[src/rtl/alu_pkg.sv]
// Shared ALU opcode constants and default widths.
// Imported by the ALU arbiter and its round-robin sub-module.
package alu_pkg;

  localparam int ALU_DATA_W = 32;
  localparam int ALU_OP_W   = 4;

  localparam logic [3:0] ALU_NOP  = 4'b0000;
  localparam logic [3:0] ALU_AND  = 4'b0001;
  localparam logic [3:0] ALU_OR   = 4'b0010;
  localparam logic [3:0] ALU_ADDU = 4'b0011;
  localparam logic [3:0] ALU_XOR  = 4'b0100;
  localparam logic [3:0] ALU_NOR  = 4'b0101;
  localparam logic [3:0] ALU_SUBU = 4'b0110;
  localparam logic [3:0] ALU_SLT  = 4'b0111;
  localparam logic [3:0] ALU_SHL  = 4'b1000;
  localparam logic [3:0] ALU_SHR  = 4'b1001;
  localparam logic [3:0] ALU_SAR  = 4'b1010;
  localparam logic [3:0] ALU_ADD  = 4'b1011;
  localparam logic [3:0] ALU_SUB  = 4'b1100;

endpackage

[src/rtl/alu_arbiter_rr_arb2.sv]
// Two-way round-robin arbiter with a single priority pointer flop.
// Pointer names the favoured requester; it moves to the loser on any grant.
module rr_arb2
  import alu_pkg::*;
(
  input  logic       clk,
  input  logic       rst_n,
  input  logic [1:0] i_elig,
  output logic [1:0] o_grant
);

  logic r_ptr;

  // Grant: lone eligible requester wins, ties go to the pointer.
  always_comb begin
    o_grant = 2'b00;
    unique case (i_elig)
      2'b01:   o_grant = 2'b01;
      2'b10:   o_grant = 2'b10;
      2'b11:   o_grant = r_ptr ? 2'b10 : 2'b01;
      default: o_grant = 2'b00;
    endcase
  end

  // Pointer moves to the non-granted requester; holds when idle.
  always_ff @(posedge clk or negedge rst_n) begin
    if (!rst_n)
      r_ptr <= 1'b0;
    else if (|o_grant)
      r_ptr <= o_grant[0];
  end

endmodule

[src/rtl/alu_arbiter.sv]
// Shares one combinational ALU between execute (0) and branch unit (1).
// Optional grant counters enabled by defining ALU_ARB_PERF_EN.
module alu_arbiter
  import alu_pkg::*;
#(
  parameter int              DATA_W  = ALU_DATA_W,
  parameter int              OP_W    = ALU_OP_W,
  parameter logic [OP_W-1:0] OP_IDLE = OP_W'(ALU_NOP)
) (
  input  logic                clk,
  input  logic                rst_n,
  input  logic [1:0]          req_valid,
  output logic [1:0]          req_ready,
  input  logic [2*OP_W-1:0]   req_op,
  input  logic [2*DATA_W-1:0] req_rs,
  input  logic [2*DATA_W-1:0] req_rt,
  output logic [1:0]          resp_valid,
  input  logic [1:0]          resp_ready,
  output logic [2*DATA_W-1:0] resp_rd,
  output logic [1:0]          resp_zf,
  output logic [1:0]          resp_of,
  output logic [OP_W-1:0]     alu_op,
  output logic [DATA_W-1:0]   alu_rs,
  output logic [DATA_W-1:0]   alu_rt,
  input  logic [DATA_W-1:0]   alu_rd,
  input  logic                alu_zf,
  input  logic                alu_of,
  output logic [31:0]         perf_grant0,
  output logic [31:0]         perf_grant1
);

  logic [1:0]          w_elig;
  logic [1:0]          w_grant;
  logic [1:0]          r_vld;
  logic [2*DATA_W-1:0] r_rd;
  logic [1:0]          r_zf;
  logic [1:0]          r_of;

  // A full slot that is not draining blocks its requester.
  assign w_elig = req_valid & (~r_vld | resp_ready);

  rr_arb2 u_rr (
    .clk     (clk),
    .rst_n   (rst_n),
    .i_elig  (w_elig),
    .o_grant (w_grant)
  );

  assign req_ready  = w_grant;
  assign resp_valid = r_vld;
  assign resp_rd    = r_rd;
  assign resp_zf    = r_zf;
  assign resp_of    = r_of;

  // Route the granted requester's fields to the ALU.
  always_comb begin
    alu_op = OP_IDLE;
    alu_rs = '0;
    alu_rt = '0;
    unique case (1'b1)
      w_grant[0]: begin
        alu_op = req_op[0 +: OP_W];
        alu_rs = req_rs[0 +: DATA_W];
        alu_rt = req_rt[0 +: DATA_W];
      end
      w_grant[1]: begin
        alu_op = req_op[OP_W +: OP_W];
        alu_rs = req_rs[DATA_W +: DATA_W];
        alu_rt = req_rt[DATA_W +: DATA_W];
      end
      default: ;
    endcase
  end

  // Response slots: load on grant, else clear on drain, else hold.
  always_ff @(posedge clk or negedge rst_n) begin
    if (!rst_n) begin
      r_vld <= '0;
      r_rd  <= '0;
      r_zf  <= '0;
      r_of  <= '0;
    end else begin
      for (int i = 0; i < 2; i++) begin
        if (w_grant[i]) begin
          r_vld[i]                <= 1'b1;
          r_rd[i*DATA_W +: DATA_W] <= alu_rd;
          r_zf[i]                 <= alu_zf;
          r_of[i]                 <= alu_of;
        end else if (resp_ready[i]) begin
          r_vld[i] <= 1'b0;
        end
      end
    end
  end

`ifdef ALU_ARB_PERF_EN
  logic [31:0] r_perf0;
  logic [31:0] r_perf1;

  // Free-running grant counters; wrap naturally at 2^32.
  always_ff @(posedge clk or negedge rst_n) begin
    if (!rst_n) begin
      r_perf0 <= '0;
      r_perf1 <= '0;
    end else begin
      if (w_grant[0]) r_perf0 <= r_perf0 + 32'd1;
      if (w_grant[1]) r_perf1 <= r_perf1 + 32'd1;
    end
  end

  assign perf_grant0 = r_perf0;
  assign perf_grant1 = r_perf1;
`else
  assign perf_grant0 = '0;
  assign perf_grant1 = '0;
`endif

endmodule

[config.mk]
export PLATFORM = ihp-sg13g2
export DESIGN_NAME = alu_arbiter
export DESIGN_NICKNAME = d
export VERILOG_FILES = /design/src/rtl/alu_pkg.sv /design/src/rtl/alu_arbiter_rr_arb2.sv /design/src/rtl/alu_arbiter.sv
export SDC_FILE = /design/constraint.sdc
export NUM_CORES = 1
export LEC_CHECK = 0
export BUFFER_PORTS_ARGS = -buffer_cell sg13g2_buf_2
export CAP_MARGIN = 20
export CELL_PAD_IN_SITES_DETAIL_PLACEMENT = 1
export CELL_PAD_IN_SITES_GLOBAL_PLACEMENT = 1
export CORE_ASPECT_RATIO = 1.1
export CORE_UTILIZATION = 25
export CTS_CLUSTER_SIZE = 6
export DETAILED_ROUTE_END_ITERATION = 10
export PLACE_DENSITY_LB_ADDON = 0.12
export SYNTH_ARGS = -nofsm -noshare
export SYNTH_HDL_FRONTEND = slang
export SYNTH_SLANG_ARGS = --single-unit
export TNS_END_PERCENT = 10
[constraint.sdc]
create_clock -name clk -period 1.19 [get_ports clk]
set_clock_uncertainty 0.15 [all_clocks]
set_input_delay 0 -clock clk [delete_from_list [all_inputs] [get_ports clk]]
set_output_delay 0 -clock clk [all_outputs]
set_load 0.005 [all_outputs]
==> out/metrics.csv, run 1 <==
stage,metric,value,unit
die,ios,380,
synth,yosysSeqAreaShare,45.3,%
clocking,cts.sinks,71,
timing,drv_fanout,1,
drt,wl,26900,um
drt,drt_pass1_iterations,4,
final_layout,nNetsFinal,1041,
clocking,ctsHtreeMaxLevel,4,
power,peakVddDrop,0.00711,V
final_layout,fin_util,41.7,%
setup_path,cpMostUsedCell,buf_2,
die,nWellTaps,0,
die,initial_core_util,25.4,%
timing,hold_violations,0,
timing,timing.final.ws_setup,-0.240,ns
setup_path,reg2reg_from,resp_valid[1]$_DFFE_PN0P_,
setup_path,setup.worst_path.start_class,flip-flop,
timing,clock.fmax,699,MHz
setup_path,slowest_delay,0.19,ns
setup_path,critPathBufInv,4,
clocking,numCtsBuffers,17,
global_routing,grt_max_degree,17,
drt,drt-initial-drc-count,130,
drt,vias,4049,
die,die_w,202,um
setup_path,crit_chain,and2_1 -> a221oi_1 -> buf_2 -> buf_8 -> buf_2 -> nand2_2 -> o21ai_1 -> buf_2,
drt,viasPerCell,4.64,
final_layout,layout_commonest_cell,buf_2,
final_layout,diodes,0,
timing,rsz0062_at_grt,yes,
timing,slew_headroom,90.2,%
timing,finalCritPeriodShare,120,%
synth,yosys_warnings,1,
timing,tns,-15.75,ns
clocking,cts_root_buffer,buf_8,
global_routing,grtUsageTotal,8.05,%
clocking,path_clk_slew,0.03,ns
drt,ant_nets,0,
clocking,tritoncts,done,
global_routing,grt_pass1_wl,38800,um
placed_design,place.port_buffers,315,
timing,period_needed,1.43,ns
power,p_total,9.57,mW
die,die_h,219,um
final_layout,drive_above_1_share,51.5,%
setup_path,critPathKind,flip-flop to output pin,
global_routing,grt_overflow_total,0,
power,power_density,760,mW/mm^2
timing,holdWs,0.0416,ns
synth,netlist_area,0.00767,sq mm
synth,syn_inst,445,
power,p_leak,1140,nW
setup_path,crit_slowest_cell,buf_2,
drt,routedWlPerCell,30.8,um
placed_design,dp_cells,793,
setup_path,worstSetupEndpointType,output pin,
clocking,clk_latency,0.29,ns
die,core,0.0302,sq mm
die,row_count,48,
setup_path,crit_family,buffers and inverters,
setup_path,required,1.04,ns
drt,drc,0,
drt,wl_metal3,13000,um
worst_hold_path,hp-class,input pin to flip-flop,
final_layout,area_growth_syn_to_layout,64.2,%
final_layout,mostFrequentLayoutCells,"buf_2 (331), inv_1 (80), o21ai_1 (70), dfrbpq_1 (70), mux2_1 (68)",
timing,slew_viol_final,0,
synth,ys_ff_latch,71,
clocking,clock_path_buffers,2,
setup_path,path_max_fanout,7,
global_routing,antenna_found_initial,0,
drt,wl_metal2,13700,um
synth,syn_area_per_cell,17.2,sq um
global_routing,first_global_vias,4822,
drt,dr_wl_metal4,136,um
run_status,status,"finished, violations left",
worst_hold_path,hold_start,req_valid[0],
final_layout,layoutNonFillerInstCount,872,
job,drv_cap,0,
run_status,violations,"max-fanout violations, negative setup slack",
die,die-area,0.0442,sq mm
timing,finalSetupViolCount,114,
placed_design,routabilityCongestion,0.661,
timing,tightest_slew,0.245,ns
setup_path,crit_start,u_rr.r_ptr$_DFFE_PN0P_,
synth,synth_cell_type_count,17,
placed_design,hpwl,22800,um
setup_path,crit_arrival,1.28,ns
final_layout,nFillCells,2146,
[repair_timing]
action	in CTS	in global routing
gates resized for setup	51	12
hold buffers	39	0
setup endpoints to repair	120	137
pin swaps	35	5
setup buffers	13	1
hold endpoints to repair	82	0
[per-stage QoR]
stage                     setup WS [ns]  instance area, sq um
after detailed placement        -0.0595                 10500
after CTS                        -0.271                 12500
final                            -0.240                 12600
after floorplan                   0.126                  8130
after global placement          -0.0207                 10500
after global routing             -0.359                 12600
[metal layers]
layer | up-vias | global-route usage [%] | share of wire [%]
Metal4 | 0 | 0 | 0.51
Metal5 | - | 0 | 0
Metal2 | 1846 | 18.9 | 51
Metal1 | 2184 | - | -
Metal3 | 19 | 13.9 | 48
[power by group]
group | total, mW | switching [mW] | internal (mW)
Clock | 2.85 | 0.821 | 2.03
Sequential | 4.20 | 0.207 | 3.99
Combinational | 2.52 | 0.994 | 1.53
Total | 9.57 | 2.02 | 7.55
[worst register-to-register path, stage by stage (launching register included)]
cell      delay [ns]
dfrbpq_2        0.19
nand2b_2        0.06
buf_1           0.07
and2_1          0.07
o21ai_1         0.06
buf_4           0.17
buf_4           0.13
buf_2           0.11
mux2_1          0.16
[worst paths after layout]
kind                       slack [ns]  depth (start not counted)                         to
max in group asynchronous        0.33                          4    resp_rd[43]$_DFFE_PN0P_
min                              0.04                          6  resp_valid[0]$_DFFE_PN0P_
max                             -0.24                          8                 alu_rt[31]
min reg2reg                      0.16                          1    resp_rd[39]$_DFFE_PN0P_
max reg2reg                     -0.08                          8    resp_rd[32]$_DFFE_PN0P_
min in group asynchronous        0.14                          2    resp_rd[55]$_DFFE_PN0P_
[synth_stat cells]
master,n,share of area [%]
a21o_1,2,0.33
a221oi_1,1,0.19
and2_1,2,0.24
buf_1,64,6.1
buf_16,7,4.1
buf_2,3,0.35
buf_4,1,0.19
buf_8,13,4.0
dfrbpq_1,71,45
inv_1,71,5.0
mux2_1,68,16
nand2_1,9,0.85
nand2_2,60,8.5
nand2b_1,1,0.12
nand2b_2,1,0.19
o21ai_1,70,8.3
tielo,1,0.095
[logic make-up after synthesis]
family	count (synthesis)	synth area share, %
other	1	0.0946
AO/OA/AOI/OAI	73	8.80
AND/OR/NAND/NOR	73	9.91
flip-flops	71	45.3
multiplexers	68	16.1
buffers and inverters	159	19.8
[layout make-up]
| type | count | area (sq um) | area share [%] |
|---|---|---|---|
| Multi-Input combinational cell | 214 | 2680 | 21.3 |
| Tie cell | 64 | 464 | 3.69 |
| Clock buffer | 17 | 749 | 5.95 |
| Inverter | 71 | 386 | 3.07 |
| Timing Repair Buffer | 426 | 4790 | 38.0 |
| Sequential cell | 71 | 3480 | 27.6 |
| Clock inverter | 9 | 49.0 | 0.389 |
[registers in the layout, summed over array words and instances, names as in the netlist]
register and count:
u_rr.r_ptr 1, resp_zf 2, resp_rd 64, resp_valid 2, resp_of 2
Note: power is estimated with default switching activity, not from simulation.
==> run 2, diff against run 1 <==
--- a/config.mk
+++ b/config.mk
@@ -14,7 +14,8 @@
 export CTS_CLUSTER_SIZE = 6
 export DETAILED_ROUTE_END_ITERATION = 10
-export PLACE_DENSITY_LB_ADDON = 0.12
+export PLACE_DENSITY_LB_ADDON = 0.05
 export SYNTH_ARGS = -nofsm -noshare
 export SYNTH_HDL_FRONTEND = slang
+export SYNTH_HIERARCHICAL = 1
 export SYNTH_SLANG_ARGS = --single-unit
 export TNS_END_PERCENT = 10
==> constraint.sdc (replaced) <==
create_clock -name clk -period 1.19 [get_ports clk]
set_clock_uncertainty 0.15 [all_clocks]
set_input_delay 0.119 -clock clk [delete_from_list [all_inputs] [get_ports clk]]
set_output_delay 0.119 -clock clk [all_outputs]
set_load 0.005 [all_outputs]
==> out/metrics.csv, run 2 <==
stage,metric,value,unit,change
run_status,status,"finished, violations left",,unchanged
run_status,violations,"max-fanout violations, negative setup slack",,unchanged
setup_path,worstSetupEndpointType,output pin,,unchanged
synth,yosysTopAreaCell,dfrbpq_1,,unchanged
setup_path,reg2reg_depth,15,,was 8
die,nWellTaps,0,,unchanged
synth,synth_cell_type_count,13,,was 17
synth,synth_most_common_cell,dfrbpq_1,,
timing,clock.fmax,651,MHz,was 699 MHz
drt,drc,0,,unchanged
setup_path,r2r_end,resp_valid[0]$_DFFE_PN0P_,,was resp_rd[32]$_DFFE_PN0P_
drt,drt-initial-drc-count,116,,was 130
setup_path,cpMostUsedCell,buf_8,,was buf_2
drt,viasPerCell,4.74,,was 4.64
synth,syn_inst,376,,was 445
synth,synth_common_cells,"dfrbpq_1 (71), inv_1 (69), a22oi_1 (68)",,"was dfrbpq_1 (71), inv_1 (71), o21ai_1 (70)"
drt,wl_metal3,14300,um,was 13000 um
timing,slew_headroom,91.7,%,was 90.2%
die,die_h,212,um,was 219 um
synth,synth_top_area_share,49.0,%,was 45.3%
setup_path,slowest_delay,0.18,ns,was 0.19 ns
worst_hold_path,holdPathStages,5,,was 6
die,initial_core_util,25.5,%,was 25.4%
setup_path,crit_family,buffers and inverters,,unchanged
synth,ys_ff_latch,71,,unchanged
clocking,ctsHtreeMaxLevel,4,,unchanged
setup_path,critPathKind,flip-flop to output pin,,unchanged
setup_path,crit_cells,10,,was 8
power,p_total,9.66,mW,was 9.57 mW
setup_path,path_max_fanout,8,,was 7
timing,hold_violations,0,,unchanged
placed_design,dp_cells,735,,was 793
worst_hold_path,hold_path_end,u_rr/r_ptr$_DFFE_PN0P_,,was resp_valid[0]$_DFFE_PN0P_
drt,routedWlPerCell,33.3,um,was 30.8 um
placed_design,hpwl,23300,um,was 22800 um
setup_path,setup.worst_path.start_class,flip-flop,,unchanged
final_layout,final_cell_area,0.0124,sq mm,was 0.0126 sq mm
global_routing,grt_pass1_wl,39100,um,was 38800 um
clocking,clk_latency,0.29,ns,about the same
placed_design,place.port_buffers,315,,unchanged
timing,finalSetupViolCount,116,,was 114
worst_hold_path,hold_start,req_valid[0],,unchanged
synth,yosysSeqAreaShare,49.0,%,was 45.3%
timing,period_needed,1.54,ns,was 1.43 ns
clocking,numCtsBuffers,17,,unchanged
synth,ys_top_cells_by_area,"dfrbpq_1 (49%), mux2_1 (17%), a22oi_1 (10%)",,"was dfrbpq_1 (45%), mux2_1 (16%), nand2_2 (8.5%)"
global_routing,grtUsageTotal,8.74,%,was 8.05%
power,p_leak,1020,nW,was 1140 nW
final_layout,nNetsFinal,995,,was 1041
final_layout,largest_reg_flops,64,,unchanged
drt,dr_wl_metal4,168,um,was 136 um
setup_path,crit_arrival,1.27,ns,was 1.28 ns
final_layout,drive_above_1_share,48.4,%,was 51.5%
global_routing,grt_overflow_total,0,,unchanged
die,core,0.0279,sq mm,was 0.0302 sq mm
clocking,path_clk_slew,0.03,ns,about the same
drt,drt_pass1_iterations,4,,unchanged
die,ios,380,,unchanged
synth,synth_flop_cell,dfrbpq_1,,unchanged
timing,holdWs,0.0200,ns,was 0.0416 ns
global_routing,grt_max_degree,17,,unchanged
placed_design,placed_area,0.0102,sq mm,was 0.0105 sq mm
setup_path,required,0.92,ns,was 1.04 ns
power,peakVddDrop,0.00625,V,was 0.00711 V
synth,netlist_area,0.00710,sq mm,was 0.00767 sq mm
drt,wl,27500,um,was 26900 um
clocking,clock_path_buffers,2,,unchanged
die,row_count,46,,was 48
synth,syn_area_per_cell,18.9,sq um,was 17.2 sq um
die,die-area,0.0414,sq mm,was 0.0442 sq mm
final_layout,layoutNonFillerInstCount,826,,was 872
power,power_density,782,mW/mm^2,was 760 mW/mm^2
setup_path,r2r_slack,-0.23,ns,was -0.08 ns
setup_path,reg2reg_from,resp_valid[0]$_DFFE_PN0P_,,was resp_valid[1]$_DFFE_PN0P_
setup_path,critPathBufInv,5,,was 4
final_layout,layout_commonest_cell,buf_2,,unchanged
drt,vias,3916,,was 4049
setup_path,crit_chain,nand2b_1 -> and2_2 -> nand2b_1 -> and2_2 -> buf_8 -> buf_8 -> buf_8 -> a22oi_1 -> inv_1 -> buf_2,,was and2_1 -> a221oi_1 -> buf_2 -> buf_8 -> buf_2 -> nand2_2 -> o21ai_1 -> buf_2
global_routing,first_global_vias,4735,,was 4822
clocking,cts_root_buffer,buf_8,,unchanged
timing,slew_viol_final,0,,unchanged
drt,ant_nets,0,,unchanged
clocking,tritoncts,done,,unchanged
setup_path,crit_slowest_cell,dfrbpq_2,,was buf_2
placed_design,routabilityCongestion,0.676,,was 0.661
drt,wl_metal2,13000,um,was 13700 um
placed_design,place_ws,-0.384,ns,was -0.0595 ns
timing,drv_fanout,1,,unchanged
final_layout,diodes,0,,unchanged
synth,yosys_warnings,4,,was 1
final_layout,area_growth_syn_to_layout,74.0,%,was 64.2%
timing,tightest_slew,0.209,ns,was 0.245 ns
worst_hold_path,hp-class,input pin to flip-flop,,unchanged
global_routing,antenna_found_initial,0,,unchanged
job,drv_cap,0,,unchanged
die,die_w,196,um,was 202 um
final_layout,mostFrequentLayoutCells,"buf_2 (329), inv_1 (77), dfrbpq_1 (69)",,"was buf_2 (331), inv_1 (80), o21ai_1 (70), dfrbpq_1 (70), mux2_1 (68)"
timing,rsz0062_at_grt,yes,,unchanged
timing,finalCritPeriodShare,129,%,was 120%
clocking,cts.sinks,71,,unchanged
timing,timing.final.ws_setup,-0.345,ns,was -0.240 ns
## run 2: metrics by stage
step,setup TNS (ns),utilization (%)
2_1_floorplan,0,-
3_3_place_gp,-8.20,36.6
3_5_place_dp,-19.59,36.7
4_1_cts,-26.62,44.5
5_1_grt,-35.92,44.3
6_report,-25.34,44.3
## run 2: area by class of cell
type | count | area, sq um
Inverter | 69 | 377
Timing Repair Buffer | 449 | 5140
Sequential cell | 71 | 3480
Clock inverter | 9 | 49.0
Multi-Input combinational cell | 147 | 2090
Fill cell | 1946 | 15500
Tie cell | 64 | 464
Clock buffer | 17 | 749
## run 2: worst max-delay path by stage
stage | startpoint | endpoint | slack (ns)
finish | resp_valid[0]$_DFFE_PN0P_ | alu_rs[1] | -0.35
global route | resp_valid[0]$_DFFE_PN0P_ | alu_rs[15] | -0.45
floorplan | resp_valid[0]$_DFFE_PN0P_ | resp_rd[62]$_DFFE_PN0P_ | 0.02
detailed placement | resp_ready[0] | alu_rt[28] | -0.38
CTS | resp_valid[0]$_DFFE_PN0P_ | alu_rs[2] | -0.37
global placement | resp_ready[1] | resp_rd[17]$_DFFE_PN0P_ | -0.1
## run 2: timing repair
item / in CTS / in global routing
endpoints found under the hold margin: 71 / 0
pin swaps: 7 / 9
setup buffers: 42 / 5
hold buffers: 36 / 0
endpoints found under the setup margin: 137 / 140
resized for setup: 52 / 13
## run 2: kinds of logic after synthesis
logic type	count (synthesis)	share of synthesized area (%)
AO/OA/AOI/OAI	70	10.6
AND/OR/NAND/NOR	9	1.12
flip-flops	71	49.0
multiplexers	68	17.5
buffers and inverters	157	21.7
other	1	0.102
## run 2: routing by layer
metal	share of wire (%)	vias to the layer above	track usage (%)
Metal1	-	2095	-
Metal2	47	1798	19.5
Metal3	52	23	15.8
Metal4	0.61	0	0
Metal5	0	-	0
## run 2: worst reg2reg max path, stage delays in order, from the launching register on
cell	delay, ns
dfrbpq_2	0.19
nand2b_1	0.07
buf_2	0.08
buf_1	0.06
buf_2	0.07
buf_1	0.07
buf_1	0.06
buf_1	0.06
buf_1	0.06
buf_1	0.07
buf_2	0.08
buf_8	0.07
buf_1	0.06
buf_1	0.06
buf_1	0.06
nand2b_1	0.04
## run 2: report_power, final
part           internal, mW  switching, mW  total, mW
logic                  1.62          0.983       2.61
clock network          2.03          0.826       2.86
registers              3.99          0.212       4.20
total                  7.64           2.02       9.66
==> run 3, diff against run 2 <==
Clock period 1.19 ns to 1.3 ns, I/O delays scaled along.
==> out/metrics.csv, run 3 (synthesized netlist as in run 2, its figures left out) <==
stage,metric,value,unit,change
global_routing,grt_overflow_total,0,,unchanged
setup_path,required,1.02,ns,was 0.92 ns
clocking,ctsHtreeMaxLevel,4,,unchanged
timing,slew_headroom,90.5,%,was 91.7%
setup_path,critPathBufInv,6,,was 5
worst_hold_path,holdPathStages,1,,was 5
drt,wl_metal3,14100,um,was 14300 um
final_layout,largest_reg_flops,64,,unchanged
final_layout,nFillCells,1964,,was 1946
worst_hold_path,hp-class,flip-flop to flip-flop,,was input pin to flip-flop
timing,finalCritPeriodShare,118,%,
setup_path,slowest_delay,0.18,ns,about the same
timing,drv_fanout,1,,unchanged
placed_design,place.port_buffers,315,,unchanged
placed_design,placed_area,0.0101,sq mm,was 0.0102 sq mm
timing,timing.final.ws_setup,-0.229,ns,was -0.345 ns
final_layout,layout_commonest_cell,buf_2,,unchanged
final_layout,drive_above_1_share,48.8,%,was 48.4%
final_layout,diodes,0,,unchanged
timing,tightest_slew,0.239,ns,was 0.209 ns
power,peakVddDrop,0.00892,V,was 0.00625 V
setup_path,r2r_end,resp_valid[0]$_DFFE_PN0P_,,unchanged
drt,drt-initial-drc-count,106,,was 116
clocking,tritoncts,done,,unchanged
setup_path,setup.worst_path.start_class,flip-flop,,unchanged
die,initial_core_util,25.5,%,unchanged
drt,drt_pass1_iterations,4,,unchanged
die,core,0.0279,sq mm,unchanged
clocking,clock_path_buffers,2,,unchanged
timing,slew_viol_final,0,,unchanged
setup_path,reg2reg_from,resp_valid[0]$_DFFE_PN0P_,,unchanged
final_layout,fin_util,43.4,%,was 44.3%
setup_path,crit_slowest_cell,dfrbpq_1,,was dfrbpq_2
worst_hold_path,hold_start,resp_rd[19]$_DFFE_PN0P_,,was req_valid[0]
die,die_w,196,um,unchanged
run_status,status,"finished, violations left",,unchanged
final_layout,layoutNonFillerInstCount,805,,was 826
setup_path,worstSetupEndpointType,output pin,,unchanged
setup_path,critPathKind,flip-flop to output pin,,unchanged
final_layout,multi_input_area,0.00209,sq mm,about the same
die,die-area,0.0414,sq mm,unchanged
drt,routedWlPerCell,33.9,um,was 33.3 um
global_routing,grt_max_degree,17,,unchanged
clocking,clk_latency,0.29,ns,about the same
timing,holdWs,0.164,ns,was 0.0200 ns
die,die_h,212,um,unchanged
final_layout,area_growth_syn_to_layout,70.6,%,was 74.0%
global_routing,grt_pass1_wl,38200,um,was 39100 um
die,ios,380,,unchanged
clocking,path_clk_slew,0.03,ns,about the same
worst_hold_path,hold_path_end,resp_rd[19]$_DFFE_PN0P_,,was u_rr/r_ptr$_DFFE_PN0P_
global_routing,first_global_vias,4558,,was 4735
drt,drc,0,,unchanged
power,p_leak,1020,nW,about the same
setup_path,crit_arrival,1.25,ns,was 1.27 ns
setup_path,crit_chain,nand2b_1 -> and2_1 -> inv_1 -> a21oi_2 -> buf_8 -> buf_16 -> buf_2 -> a22oi_1 -> inv_1 -> buf_2,,was nand2b_1 -> and2_2 -> nand2b_1 -> and2_2 -> buf_8 -> buf_8 -> buf_8 -> a22oi_1 -> inv_1 -> buf_2
drt,ant_nets,0,,unchanged
die,nWellTaps,0,,unchanged
global_routing,antenna_found_initial,0,,unchanged
placed_design,hpwl,23100,um,was 23300 um
drt,viasPerCell,4.82,,was 4.74
drt,wl,27300,um,was 27500 um
clocking,cts_root_buffer,buf_8,,unchanged
timing,finalSetupViolCount,91,,was 116
final_layout,nNetsFinal,974,,was 995
power,power_density,725,mW/mm^2,was 782 mW/mm^2
drt,vias,3881,,was 3916
drt,dr_wl_metal4,211,um,was 168 um
drt,wl_metal2,12900,um,was 13000 um
placed_design,routabilityCongestion,0.687,,was 0.676
timing,tns,-14.84,ns,was -25.34 ns
die,row_count,46,,unchanged
final_layout,mostFrequentLayoutCells,"buf_2 (330), inv_1 (78), dfrbpq_1 (70)",,"was buf_2 (329), inv_1 (77), dfrbpq_1 (69)"
setup_path,r2r_slack,-0.14,ns,was -0.23 ns
timing,rsz0062_at_grt,yes,,unchanged
timing,period_needed,1.53,ns,
clocking,cts.sinks,71,,unchanged
setup_path,path_max_fanout,7,,was 8
global_routing,grtUsageTotal,8.56,%,was 8.74%
final_layout,final_cell_area,0.0121,sq mm,was 0.0124 sq mm
timing,clock.fmax,654,MHz,
timing,hold_violations,0,,unchanged
final_layout,seq_area,0.00348,sq mm,about the same
setup_path,crit_family,buffers and inverters,,unchanged
run_status,violations,"max-fanout violations, negative setup slack",,unchanged
job,drv_cap,0,,unchanged
clocking,numCtsBuffers,17,,unchanged
placed_design,dp_cells,724,,was 735
setup_path,reg2reg_depth,15,,unchanged
[run 3: how the worst max path moves through the flow]
stage,from,endpoint,cells past startpoint,slack (ns)
3_3_place_gp,resp_ready[0],alu_rs[10],10,-0.03
5_1_grt,resp_valid[0]$_DFFE_PN0P_,alu_rs[24],9,-0.33
6_report,resp_valid[0]$_DFFE_PN0P_,alu_op[1],10,-0.23
4_1_cts,resp_valid[0]$_DFFE_PN0P_,alu_rs[8],10,-0.24
3_5_place_dp,resp_ready[0],alu_rs[8],11,-0.26
2_1_floorplan,resp_valid[0]$_DFFE_PN0P_,resp_rd[22]$_DFFE_PN0P_,8,0.08
[run 3: final cells by class]
type | count | area share [%]
flip-flops and latches | 71 | 28.7
repair buffers | 428 | 40.5
tie cells | 64 | 3.84
inverters | 69 | 3.10
clock buffers | 17 | 6.19
clock inverters | 9 | 0.404
multi-input cells | 147 | 17.2
[run 3: repair_timing]
item	in CTS	in global routing
setup endpoints to repair	113	112
hold endpoints to repair	74	0
pin swaps	11	10
setup buffers	20	0
resized for setup	29	25
hold buffers	38	0
[run 3: per-stage QoR]
step	power, mW	setup slack [ns]
3_5_place_dp	5.89	-0.258
4_1_cts	8.78	-0.244
6_report	8.78	-0.229
5_1_grt	9.15	-0.327
2_1_floorplan	4.80	0.0831
3_3_place_gp	5.87	-0.0264
[run 3: per-layer routing]
metal	vias to the layer above	GRT usage (%)	part of all wire [%]
Metal5	-	0	0
Metal4	0	0	0.77
Metal3	22	15.5	52
Metal2	1809	19.0	47
Metal1	2050	-	-
[run 3: report_power, final]
group | switching, mW | internal (mW) | total [mW]
sequential | 0.191 | 3.65 | 3.84
combinational | 0.884 | 1.43 | 2.31
clock | 0.770 | 1.86 | 2.63
total | 1.84 | 6.93 | 8.78
